## src/rtl/key_schedule_ctrl_if.sv

```systemverilog
`default_nettype none
// ============================================================================
// Module      : key_schedule_ctrl_if
// Description : Bundle between the cipher control / key-register datapath and
//               the key schedule sequencer. The master side issues start
//               (and stall when KEYCTRL_STALL_EN is defined); the slave side
//               is the sequencer, which drives the strobes and status.
// Options     : KEYCTRL_STALL_EN adds the stall signal.
// Revision    : 1.0 - initial release
// ============================================================================
interface key_schedule_ctrl_if;

    logic       start;
`ifdef KEYCTRL_STALL_EN
    logic       stall;
`endif
    logic       en;
    logic       doSboxIn;
    logic       doFirstSubkey;
    logic       doKeyFirstCol;
    logic       doKeyOtherCol;
    logic       keyLoadReady;
    logic [7:0] rcon;
    logic       rconValid;
    logic       subkeyValid;
    logic [3:0] round;
    logic [3:0] byteIdx;
    logic       busy;
    logic       done;

    // Cipher control side: requests schedules, observes strobes and status
    modport master (
        output start,
`ifdef KEYCTRL_STALL_EN
        output stall,
`endif
        input  en,
        input  doSboxIn,
        input  doFirstSubkey,
        input  doKeyFirstCol,
        input  doKeyOtherCol,
        input  keyLoadReady,
        input  rcon,
        input  rconValid,
        input  subkeyValid,
        input  round,
        input  byteIdx,
        input  busy,
        input  done
    );

    // Sequencer side
    modport slave (
        input  start,
`ifdef KEYCTRL_STALL_EN
        input  stall,
`endif
        output en,
        output doSboxIn,
        output doFirstSubkey,
        output doKeyFirstCol,
        output doKeyOtherCol,
        output keyLoadReady,
        output rcon,
        output rconValid,
        output subkeyValid,
        output round,
        output byteIdx,
        output busy,
        output done
    );

endinterface
`default_nettype wire

```

## src/rtl/key_schedule_ctrl.sv

```systemverilog
`default_nettype none
// ============================================================================
// Module      : key_schedule_ctrl
// Description : Sequencer for the byte-serial AES-128 key-register unit.
//               Runs key load (16 cycles), round-key-0 emission (16 cycles)
//               and ten expansion rounds (SBOX 4, FCOL 4, OCOL 12 cycles),
//               generating the round constant and round-key-byte valid.
// Options     : KEYCTRL_STALL_EN - adds a stall input that freezes the
//               schedule and masks every strobe while high.
// Revision    : 1.0 - initial release
// ============================================================================
module key_schedule_ctrl (
    input  wire logic           clk,
    input  wire logic           rst_n,
    key_schedule_ctrl_if.slave  ctrl
);

    // ------------------------------------------------------------------------
    // State encoding and phase lengths (expressed as last byteIdx value)
    // ------------------------------------------------------------------------
    localparam logic [2:0] S_IDLE  = 3'd0;
    localparam logic [2:0] S_LOAD  = 3'd1;
    localparam logic [2:0] S_FIRST = 3'd2;
    localparam logic [2:0] S_SBOX  = 3'd3;
    localparam logic [2:0] S_FCOL  = 3'd4;
    localparam logic [2:0] S_OCOL  = 3'd5;

    localparam logic [3:0] LOAD_LAST  = 4'd15;
    localparam logic [3:0] FIRST_LAST = 4'd15;
    localparam logic [3:0] SBOX_LAST  = 4'd3;
    localparam logic [3:0] FCOL_LAST  = 4'd3;
    localparam logic [3:0] OCOL_LAST  = 4'd11;
    localparam logic [3:0] LAST_ROUND = 4'd10;
    localparam logic [7:0] RCON_INIT  = 8'h01;

    // GF(2^8) multiply-by-two used to step the round constant
    function automatic logic [7:0] xtime(input logic [7:0] b);
        xtime = {b[6:0], 1'b0} ^ (b[7] ? 8'h1B : 8'h00);
    endfunction

    logic [2:0] state_q,    state_d;
    logic [3:0] byte_idx_q, byte_idx_d;
    logic [3:0] round_q,    round_d;
    logic [7:0] rcon_q,     rcon_d;
    logic       done_q,     done_d;

    logic       stall_w;
    logic       start_req_w;

`ifdef KEYCTRL_STALL_EN
    // A start that arrives while stalled in IDLE is remembered and accepted
    // once the stall drops, so a one-cycle request is never lost.
    logic       start_pend_q, start_pend_d;

    assign stall_w     = ctrl.stall;
    assign start_req_w = ctrl.start | start_pend_q;

    // Remember a start request seen in IDLE while stalled
    always_comb begin
        start_pend_d = start_pend_q;
        if (state_q == S_IDLE && stall_w && ctrl.start && !done_q) begin
            start_pend_d = 1'b1;
        end
        if (state_q == S_IDLE && state_d == S_LOAD) begin
            start_pend_d = 1'b0;
        end
    end

    // Pending-start register
    always_ff @(posedge clk or negedge rst_n) begin
        if (!rst_n) begin
            start_pend_q <= 1'b0;
        end else begin
            start_pend_q <= start_pend_d;
        end
    end
`else
    assign stall_w     = 1'b0;
    assign start_req_w = ctrl.start;
`endif

    // ------------------------------------------------------------------------
    // Next-state logic: byteIdx counts within a phase and clears on every
    // phase change; a stall holds everything, including a pending done pulse.
    // ------------------------------------------------------------------------
    always_comb begin
        state_d    = state_q;
        byte_idx_d = byte_idx_q;
        round_d    = round_q;
        rcon_d     = rcon_q;
        done_d     = 1'b0;

        if (stall_w) begin
            done_d = done_q;
        end else begin
            case (state_q)
                S_IDLE: begin
                    // The done cycle is already IDLE, but a start coinciding
                    // with it is dropped so back-to-back runs need a gap.
                    if (start_req_w && !done_q) begin
                        state_d    = S_LOAD;
                        byte_idx_d = 4'd0;
                        round_d    = 4'd0;
                    end
                end
                S_LOAD: begin
                    if (byte_idx_q == LOAD_LAST) begin
                        state_d    = S_FIRST;
                        byte_idx_d = 4'd0;
                        round_d    = 4'd0;
                    end else begin
                        byte_idx_d = byte_idx_q + 4'd1;
                    end
                end
                S_FIRST: begin
                    if (byte_idx_q == FIRST_LAST) begin
                        state_d    = S_SBOX;
                        byte_idx_d = 4'd0;
                        round_d    = 4'd1;
                        rcon_d     = RCON_INIT;
                    end else begin
                        byte_idx_d = byte_idx_q + 4'd1;
                    end
                end
                S_SBOX: begin
                    if (byte_idx_q == SBOX_LAST) begin
                        state_d    = S_FCOL;
                        byte_idx_d = 4'd0;
                    end else begin
                        byte_idx_d = byte_idx_q + 4'd1;
                    end
                end
                S_FCOL: begin
                    if (byte_idx_q == FCOL_LAST) begin
                        state_d    = S_OCOL;
                        byte_idx_d = 4'd0;
                    end else begin
                        byte_idx_d = byte_idx_q + 4'd1;
                    end
                end
                S_OCOL: begin
                    if (byte_idx_q == OCOL_LAST) begin
                        byte_idx_d = 4'd0;
                        if (round_q == LAST_ROUND) begin
                            state_d = S_IDLE;
                            done_d  = 1'b1;
                        end else begin
                            state_d = S_SBOX;
                            round_d = round_q + 4'd1;
                            rcon_d  = xtime(rcon_q);
                        end
                    end else begin
                        byte_idx_d = byte_idx_q + 4'd1;
                    end
                end
                default: begin
                    state_d    = S_IDLE;
                    byte_idx_d = 4'd0;
                end
            endcase
        end
    end

    // State, counters, round constant and completion pulse registers
    always_ff @(posedge clk or negedge rst_n) begin
        if (!rst_n) begin
            state_q    <= S_IDLE;
            byte_idx_q <= 4'd0;
            round_q    <= 4'd0;
            rcon_q     <= RCON_INIT;
            done_q     <= 1'b0;
        end else begin
            state_q    <= state_d;
            byte_idx_q <= byte_idx_d;
            round_q    <= round_d;
            rcon_q     <= rcon_d;
            done_q     <= done_d;
        end
    end

    // ------------------------------------------------------------------------
    // Output decode: strobes come only from registered state, so exactly one
    // of them can be high; stall masks them without touching the state.
    // ------------------------------------------------------------------------
    logic run_w;
    assign run_w = !stall_w;

    assign ctrl.en            = run_w && (state_q == S_LOAD);
    assign ctrl.keyLoadReady  = run_w && (state_q == S_LOAD);
    assign ctrl.doFirstSubkey = run_w && (state_q == S_FIRST);
    assign ctrl.doSboxIn      = run_w && (state_q == S_SBOX);
    assign ctrl.doKeyFirstCol = run_w && (state_q == S_FCOL);
    assign ctrl.doKeyOtherCol = run_w && (state_q == S_OCOL);
    assign ctrl.subkeyValid   = run_w && ((state_q == S_FIRST) ||
                                          (state_q == S_FCOL)  ||
                                          (state_q == S_OCOL));
    assign ctrl.rconValid     = run_w && (state_q == S_FCOL) && (byte_idx_q == 4'd0);
    assign ctrl.rcon          = rcon_q;
    assign ctrl.round         = round_q;
    assign ctrl.byteIdx       = byte_idx_q;
    assign ctrl.busy          = (state_q != S_IDLE);
    assign ctrl.done          = run_w && done_q;

endmodule
`default_nettype wire

```

## src/flat_wrapper.sv

```systemverilog
// flat-port wrapper written by rule: the top's interface ports become plain ports
module key_schedule_ctrl_flat 
  (clk, rst_n, ctrl_start, ctrl_en, ctrl_doSboxIn, ctrl_doFirstSubkey, ctrl_doKeyFirstCol, ctrl_doKeyOtherCol, ctrl_keyLoadReady, ctrl_rcon, ctrl_rconValid, ctrl_subkeyValid, ctrl_round, ctrl_byteIdx, ctrl_busy, ctrl_done);
  key_schedule_ctrl_if ctrl_i ();
  input  wire logic clk;
  input  wire logic rst_n;
  input wire logic [$bits(ctrl_i.start)-1:0] ctrl_start;
  output wire logic [$bits(ctrl_i.en)-1:0] ctrl_en;
  output wire logic [$bits(ctrl_i.doSboxIn)-1:0] ctrl_doSboxIn;
  output wire logic [$bits(ctrl_i.doFirstSubkey)-1:0] ctrl_doFirstSubkey;
  output wire logic [$bits(ctrl_i.doKeyFirstCol)-1:0] ctrl_doKeyFirstCol;
  output wire logic [$bits(ctrl_i.doKeyOtherCol)-1:0] ctrl_doKeyOtherCol;
  output wire logic [$bits(ctrl_i.keyLoadReady)-1:0] ctrl_keyLoadReady;
  output wire logic [$bits(ctrl_i.rcon)-1:0] ctrl_rcon;
  output wire logic [$bits(ctrl_i.rconValid)-1:0] ctrl_rconValid;
  output wire logic [$bits(ctrl_i.subkeyValid)-1:0] ctrl_subkeyValid;
  output wire logic [$bits(ctrl_i.round)-1:0] ctrl_round;
  output wire logic [$bits(ctrl_i.byteIdx)-1:0] ctrl_byteIdx;
  output wire logic [$bits(ctrl_i.busy)-1:0] ctrl_busy;
  output wire logic [$bits(ctrl_i.done)-1:0] ctrl_done;
  assign ctrl_i.start = ctrl_start;
  assign ctrl_en = ctrl_i.en;
  assign ctrl_doSboxIn = ctrl_i.doSboxIn;
  assign ctrl_doFirstSubkey = ctrl_i.doFirstSubkey;
  assign ctrl_doKeyFirstCol = ctrl_i.doKeyFirstCol;
  assign ctrl_doKeyOtherCol = ctrl_i.doKeyOtherCol;
  assign ctrl_keyLoadReady = ctrl_i.keyLoadReady;
  assign ctrl_rcon = ctrl_i.rcon;
  assign ctrl_rconValid = ctrl_i.rconValid;
  assign ctrl_subkeyValid = ctrl_i.subkeyValid;
  assign ctrl_round = ctrl_i.round;
  assign ctrl_byteIdx = ctrl_i.byteIdx;
  assign ctrl_busy = ctrl_i.busy;
  assign ctrl_done = ctrl_i.done;
  key_schedule_ctrl u_core (.clk(clk), .rst_n(rst_n), .ctrl(ctrl_i));
endmodule
```

## config.mk

```make
export PLATFORM = asap7
export DESIGN_NAME = key_schedule_ctrl_flat
export DESIGN_NICKNAME = d
export VERILOG_FILES = /design/src/rtl/key_schedule_ctrl_if.sv /design/src/rtl/key_schedule_ctrl.sv /design/src/flat_wrapper.sv
export SDC_FILE = /design/constraint.sdc
export NUM_CORES = 1
export LEC_CHECK = 0
export ABC_AREA = 1
export BUFFER_PORTS_ARGS = -buffer_cell BUFx4_ASAP7_75t_R
export CAP_MARGIN = 30
export CORE_MARGIN = 2
export CORE_UTILIZATION = 45
export CORNER = WC
export CTS_BUF_LIST = BUFx4_ASAP7_75t_R
export DETAILED_ROUTE_END_ITERATION = 8
export PLACE_DENSITY = 0.68
export SYNTH_ARGS = -nofsm -noshare
export SYNTH_HDL_FRONTEND = slang
export SYNTH_SLANG_ARGS = --single-unit
```

## constraint.sdc

```tcl
# times in ps, capacitances in fF
create_clock -name clk -period 475 [get_ports clk]
set_clock_uncertainty 20 [all_clocks]
set_input_delay 47.5 -clock clk [delete_from_list [all_inputs] [get_ports clk]]
set_output_delay 47.5 -clock clk [all_outputs]
set_load 2 [all_outputs]
```

# ---- Word level (Yosys, flattened, before mapping)
# Index checks and enable logic that the tools add are counted.
dict set report totals {
  reg_bits 20
  in_bits 3
  output_inout_bits 26
  wordCells 65
}
dict set report op_classes {
  addsub 2
  n_eq_ne 16
  muxes 26
  bitwise_logic 1
  n_reduce_logical 15
}
# cell count
set op_table {}
lappend op_table {{4-bit two-way mux} 8}
lappend op_table {{4-bit one-hot mux with 4 select lines} 2}
lappend op_table {{8-bit two-way mux} 3}
lappend op_table {{3-bit two-way mux} 6}
lappend op_table {{3-bit one-hot mux with 6 select lines} 1}
lappend op_table {{8-bit one-hot mux with 2 select lines} 1}
lappend op_table {{4-bit equality test (second input constant)} 3}
lappend op_table {{2-bit by 1-bit inequality test with 1-bit output (second input constant)} 6}
lappend op_table {{6-bit AND reduction} 2}
lappend op_table {{4-bit by 1-bit adder with 4-bit output (second input constant)} 2}
lappend op_table {{8-bit XOR} 1}
lappend op_table {{3-bit by 2-bit equality test with 1-bit output (second input constant)} 2}
lappend op_table {{3-bit equality test (second input constant)} 2}
lappend op_table {{5-bit two-way mux} 1}
lappend op_table {{4-bit by 2-bit equality test with 1-bit output (second input constant)} 1}
lappend op_table {{4-bit zero test} 1}
lappend op_table {{4-bit AND reduction} 1}
lappend op_table {{4-bit nonzero test} 1}
lappend op_table {{2-bit OR reduction} 2}
lappend op_table {{3-bit by 1-bit equality test with 1-bit output (second input constant)} 1}
lappend op_table {{3-bit zero test} 1}
lappend op_table {{1-bit two-way mux} 3}
lappend op_table {{3-bit nonzero test} 1}
lappend op_table {{1-bit logical AND} 2}
lappend op_table {{5 further kinds} 6}

# ---- Depth between registers and ports, before layout
dict set report logic_depth {
  depth_word 5
  depth_mapped 8
  depth_no_buf 8
}

# ---- Worst setup path before layout
# OpenSTA, ideal clock, no wires.
dict set report synth_timing {
  path_type {register to register}
  startpoint {register u_core.state_q[1]}
  endpoint {register u_core.rcon_q[2], in the netlist u_core.ctrl.rcon[2]}
  setup_ps 37.2
  arrival_ps 393.5
  t_required_ps 417.8
  path_slack_ps 24.4
  stages_incl_launch_ff 8
  path_buffers 0
  period_less_slack_ps 450.6
  cell_sequence {DFFASRHQNx1 > INVx3 > NOR3x2 > NAND2x1 > NAND2x2 > NOR2x2 > INVx2 > OAI21x1}
}
dict set report synth_between {
  elab_chain_len 3
  elab_cells_between_ends 8
  cone_classes {5 x eq/ne; 1 x mux; 2 x reduce/logical}
}
# item line
set synth_lines {}
lappend synth_lines {{from (decl)} key_schedule_ctrl.sv:41} ;# logic [2:0] state_q, state_d;
lappend synth_lines {{from (signal assigned)} key_schedule_ctrl.sv:173} ;# state_q <= state_d;
lappend synth_lines {{3-bit equality test or 3-bit by 2-bit equality test with 1-bit output (tied branches)} key_schedule_ctrl.sv:96} ;# case (state_q)
lappend synth_lines {{2-bit by 1-bit inequality test with 1-bit output (no source line) (tied with other cells)} -}
lappend synth_lines {{4-bit AND reduction (no source line)} -}
lappend synth_lines {{to (signal assigned)} key_schedule_ctrl.sv:176} ;# rcon_q <= rcon_d;
lappend synth_lines {{to (decl)} key_schedule_ctrl.sv:44} ;# logic [7:0] rcon_q, rcon_d;
# Several ways; a longest one is shown, not always the timed one.
# A chain may end at the register's enable or synchronous reset.

# ---- Worst setup path in the final report
dict set report layout_timing {
  startpoint {register u_core.state_q[2]}
  endpoint {output port ctrl_subkeyValid}
}
dict set report layout_between {
  elab_chain_len 3
  elab_cells_between_ends 5
  cone_classes {3 x eq/ne; 2 x reduce/logical}
}
# item line
set layout_lines {}
lappend layout_lines {{3-bit by 2-bit equality test with 1-bit output or 3-bit equality test (tied branches)} {key_schedule_ctrl.sv:194, key_schedule_ctrl.sv:195}}
lappend layout_lines {{1-bit logical OR} key_schedule_ctrl.sv:194} ;# assign ctrl.subkeyValid = run_w && ((state_q == S_FIRST) ||
lappend layout_lines {{1-bit logical OR *} key_schedule_ctrl.sv:195} ;# (state_q == S_FCOL) ||
lappend layout_lines {{to (decl)} flat_wrapper.sv:16} ;# output wire logic [$bits(ctrl_i.subkeyValid)-1:0] ctrl_subkeyValid;
# Every way passes the cells marked *; elsewhere a longest branch is shown, timed or not.

==> metrics.txt <==
# TYPE chip_impl_metric gauge
chip_impl_metric{name="htree_levels",unit=""} 1
chip_impl_info{name="setup_repair_after_global_routing_missed_its_margin",value="true"} 1
chip_impl_metric{name="die_area",unit="um2"} 120.4
chip_impl_metric{name="dp.cells",unit=""} 267
chip_impl_metric{name="finalHoldViolCount",unit=""} 0
chip_impl_metric{name="design.final.nets",unit=""} 230
chip_impl_metric{name="period_needed",unit="ps"} 471.6
chip_impl_metric{name="sequentialPowerShare",unit="%"} 48.9
chip_impl_info{name="clk_root_buffer_cell",value="BUFx4"} 1
chip_impl_metric{name="ys_seq_area_share",unit="%"} 34.64
chip_impl_metric{name="routed_wl",unit="um"} 450
chip_impl_metric{name="dp_hpwl",unit="um"} 369.3
chip_impl_metric{name="synth_xor_xnor_area_share",unit="%"} 2.199
chip_impl_metric{name="p_switching",unit="W"} 0.00001442
chip_impl_metric{name="fp.dieH",unit="um"} 10.97
chip_impl_metric{name="setup_viol",unit=""} 0
chip_impl_info{name="commonest_non_fill_non_tap_cells_in_the_layout",value="NAND2x1 (34), BUFx4 (31), INVx1 (23)"} 1
chip_impl_metric{name="max_slew_vio_count",unit=""} 0
chip_impl_metric{name="io_buffers",unit=""} 28
chip_impl_metric{name="postLayoutSetupSlackWorst",unit="ps"} 3.373
chip_impl_metric{name="finalNonFillerCells",unit=""} 276
chip_impl_metric{name="clk_transition_reported_paths",unit="ps"} 36
chip_impl_metric{name="layout.filler_cells",unit=""} 275
chip_impl_metric{name="placement.setup.worst_slack",unit="ps"} 18.23
chip_impl_info{name="path_class",value="flip-flop to output port"} 1
chip_impl_info{name="regToRegStartpoint",value="u_core.state_q[0]$_DFFE_PN0P_"} 1
chip_impl_metric{name="cts_made_buffers",unit=""} 3
chip_impl_info{name="worst_hold_path_type",value="input pin to async pin"} 1
chip_impl_metric{name="drt_pass1_iterations",unit=""} 2
chip_impl_info{name="synth_top_cell_by_area",value="DFFASRHQNx1"} 1
chip_impl_metric{name="grt_first_pass_wirelength",unit="um"} 751
chip_impl_metric{name="synthAdderAreaFrac",unit="%"} 0
chip_impl_metric{name="slew-limit-headroom",unit="%"} 55.66
chip_impl_info{name="tritoncts",value="built"} 1
chip_impl_metric{name="antenna_violating_nets_post_route",unit=""} 0
chip_impl_metric{name="gr-total-overflow",unit=""} 0
chip_impl_metric{name="grtUsageTotal",unit="%"} 4.663
chip_impl_info{name="setup.worst_path.start",value="u_core.state_q[2]$_DFFE_PN0P_"} 1
chip_impl_info{name="critPathLaunchType",value="flip-flop"} 1
chip_impl_metric{name="core",unit="um2"} 46.66
chip_impl_metric{name="synth-seq-cells",unit=""} 20
chip_impl_metric{name="clockBufferDepth",unit=""} 2
chip_impl_info{name="post_synth_main_area_contributors",value="DFFASRHQNx1 (35%), NAND2x1 (14%), OAI21x1 (11%)"} 1
chip_impl_info{name="outcome",value="complete, no violations"} 1
chip_impl_metric{name="finalWeightedCongestion",unit=""} 0.5429
chip_impl_metric{name="clk_latency",unit="ps"} 75
chip_impl_info{name="most_common_cell_after_layout_fill_and_taps_aside",value="NAND2x1"} 1
chip_impl_metric{name="io_pins",unit=""} 29
chip_impl_metric{name="reg2regPathDepth",unit=""} 7
chip_impl_metric{name="dr.first_iter.drc_count",unit=""} 17
chip_impl_metric{name="synthesis.instances",unit=""} 169
chip_impl_metric{name="power.ir.vdd_worst",unit="uV"} 808.4
chip_impl_metric{name="cellLeakagePower",unit="nW"} 390.2
chip_impl_metric{name="diode_insertion_count_for_antenna_repair",unit=""} 0
chip_impl_metric{name="synth-compound-area-share",unit="%"} 18.59
chip_impl_info{name="worst_path_max_delay_cell",value="DFFASRHQNx1"} 1
chip_impl_info{name="synth_comb_area_leader",value="simple AND/OR/NAND/NOR gates"} 1
chip_impl_metric{name="hold_ws",unit="ps"} 19.92
chip_impl_metric{name="cp.arrival",unit="ps"} 404
chip_impl_metric{name="power_density",unit="nW/um2"} 1734
chip_impl_metric{name="worst_slew_pin_slew",unit="ps"} 141.9
chip_impl_metric{name="max-cap-violations",unit=""} 0
chip_impl_metric{name="grt_pass1_vias",unit=""} 1566
chip_impl_metric{name="setup_tns",unit="ps"} 0
chip_impl_metric{name="p_int",unit="W"} 0.00003340
chip_impl_metric{name="synth.distinct_cells",unit=""} 27
chip_impl_info{name="synth_top_flop_cell",value="DFFASRHQNx1"} 1
chip_impl_metric{name="layout-drive-gt1-share",unit="%"} 28.76
chip_impl_metric{name="initial_core_util",unit="%"} 46.91
chip_impl_metric{name="synth-async-reset-ratio",unit="%"} 100.0
chip_impl_metric{name="synthesis.area_per_instance",unit="um2"} 0.1295
chip_impl_metric{name="post-route-period-util",unit="%"} 99.29
chip_impl_metric{name="combinationalPowerShare",unit="%"} 5.6
chip_impl_metric{name="critical_path.max_fanout",unit=""} 5
chip_impl_metric{name="synth.cell_area",unit="um2"} 21.89
chip_impl_info{name="crit_chain",value="NAND2x2 -> NOR2x2 -> BUFx2 -> OR3x1 -> BUFx4"} 1
chip_impl_metric{name="drcViolationCount",unit=""} 0
chip_impl_metric{name="yosys_warn_count",unit=""} 1
chip_impl_metric{name="switching_share",unit="%"} 29.91
chip_impl_metric{name="power_frac_clock",unit="%"} 45.5
chip_impl_metric{name="die_width",unit="um"} 10.97
chip_impl_metric{name="worst_case_register_to_register_setup_slack",unit="ps"} 23
chip_impl_metric{name="syn_to_final_growth",unit="%"} 27.05
chip_impl_metric{name="slowest_delay",unit="ps"} 119
chip_impl_metric{name="required_time_of_the_worst_setup_path",unit="ps"} 408
chip_impl_metric{name="vias_after_detailed_routing",unit=""} 1563
chip_impl_metric{name="via_per_inst",unit=""} 5.663
chip_impl_metric{name="cts.sink_count",unit=""} 20
chip_impl_info{name="worstSetupEndpointType",value="output port"} 1
chip_impl_metric{name="clock.fmax",unit="MHz"} 2120
chip_impl_metric{name="std_cell_rows",unit=""} 25
chip_impl_metric{name="grt_max_degree",unit=""} 21
chip_impl_metric{name="fraction_of_synthesized_cell_area_taken_by_the_top_area_cell_type",unit="%"} 34.64
chip_impl_metric{name="simple_gate_share_of_the_synthesized_area",unit="%"} 35.98
chip_impl_metric{name="post_drt_wl_per_cell",unit="um"} 1.630
==> flip-flops by register name, indices dropped and copies added, names as in the netlist <==
name and count:
u_core.ctrl.byteIdx 4, u_core.done_q 1, u_core.ctrl.round 4, u_core.ctrl.rcon 8
u_core.state_q 3
==> critical path, delay by kind of cell, from the launching register on <==
kind,cells,cell delay [ps]
flops,1,119
buf+inv,2,86
simple gates,3,123
==> layer usage <==
| layer | up-vias | wire length (um) | track usage, % |
|---|---|---|---|
| M1 | 625 | - | - |
| M2 | 854 | 173 | 10.02 |
| M3 | 63 | 236 | 9.797 |
| M4 | 21 | 28 | 1.444 |
| M5 | 0 | 11 | 1.147 |
| M6 | 0 | 0 | 0 |
| M7 | - | 0 | 0 |
==> kinds of logic after synthesis <==
logic type,Yosys count
buffers and inverters,34
XOR/XNOR,3
flip-flops,20
other,1
AND/OR/NAND/NOR,76
AO/OA/AOI/OAI,35
==> final cells by class <==
| class | instances | area [um2] | area share (%) |
|---|---|---|---|
| clock buffers | 3 | 0.3062 | 1.101 |
| repair buffers | 41 | 3.835 | 13.79 |
| flip-flops and latches | 20 | 7.582 | 27.27 |
| tie cells | 20 | 0.8748 | 3.146 |
| clock inverters | 1 | 0.05832 | 0.2098 |
| multi-input cells | 114 | 12.44 | 44.73 |
| inverters | 27 | 1.254 | 4.510 |
| well taps | 50 | 1.458 | 5.244 |
==> final timing paths <==
| kind | endpoint |
|---|---|
| min | u_core.ctrl.byteIdx[1]$_DFFE_PN0P_ |
| min reg2reg | u_core.ctrl.rcon[4]$_DFFE_PN0P_ |
| max in group asynchronous | u_core.ctrl.rcon[0]$_DFFE_PN1P_ |
| min in group clk | u_core.ctrl.byteIdx[1]$_DFFE_PN0P_ |
| max reg2reg | u_core.ctrl.rcon[2]$_DFFE_PN0P_ |
| max | ctrl_subkeyValid |
==> Yosys cell counts (2+ instances only) <==
| master | n |
|---|---|
| NAND2x1 | 34 |
| INVx1 | 23 |
| OAI21x1 | 21 |
| DFFASRHQNx1 | 20 |
| NOR2x1 | 11 |
| AND3x1 | 9 |
| NAND3x1 | 7 |
| BUFx2 | 6 |
| AOI21x1 | 5 |
| AO21x1 | 4 |
| NOR2x2 | 4 |
| AND2x2 | 3 |
| INVx2 | 3 |
| AOI22x1 | 2 |
| NAND2x2 | 2 |
| NOR3x1 | 2 |
| OAI22x1 | 2 |
| XOR2x2 | 2 |
==> power groups by stage <==
stage,clock [W],combinational [W],sequential [W]
final,0.0000219,0.00000270,0.0000236
after global routing,0.0000233,0.00000289,0.0000235
after CTS,0.0000222,0.00000269,0.0000236
after detailed placement,0,0.00000245,0.0000243
after global placement,0,0.00000245,0.0000243
after floorplan,0,0.00000120,0.0000243
==> timing repair <==
item	4_1_cts	5_1_grt
setup endpoints to repair	2	8
hold buffers	2	0
endpoints found under the hold margin	20	0
pin swaps	0	1
resized for setup	1	1
setup buffers	2	1
==> stage by stage <==
step	util (%)	area, um2	power [W]
3_5_place_dp	57.94	27.03	0.00002674
6_report	59.59	27.80	0.00004821
5_1_grt	59.59	27.80	0.00004971
3_3_place_gp	57.94	27.03	0.00002673
4_1_cts	59.41	27.72	0.00004844
2_1_floorplan	-	22.72	0.00002549
Power figures use the tool's default switching activity.
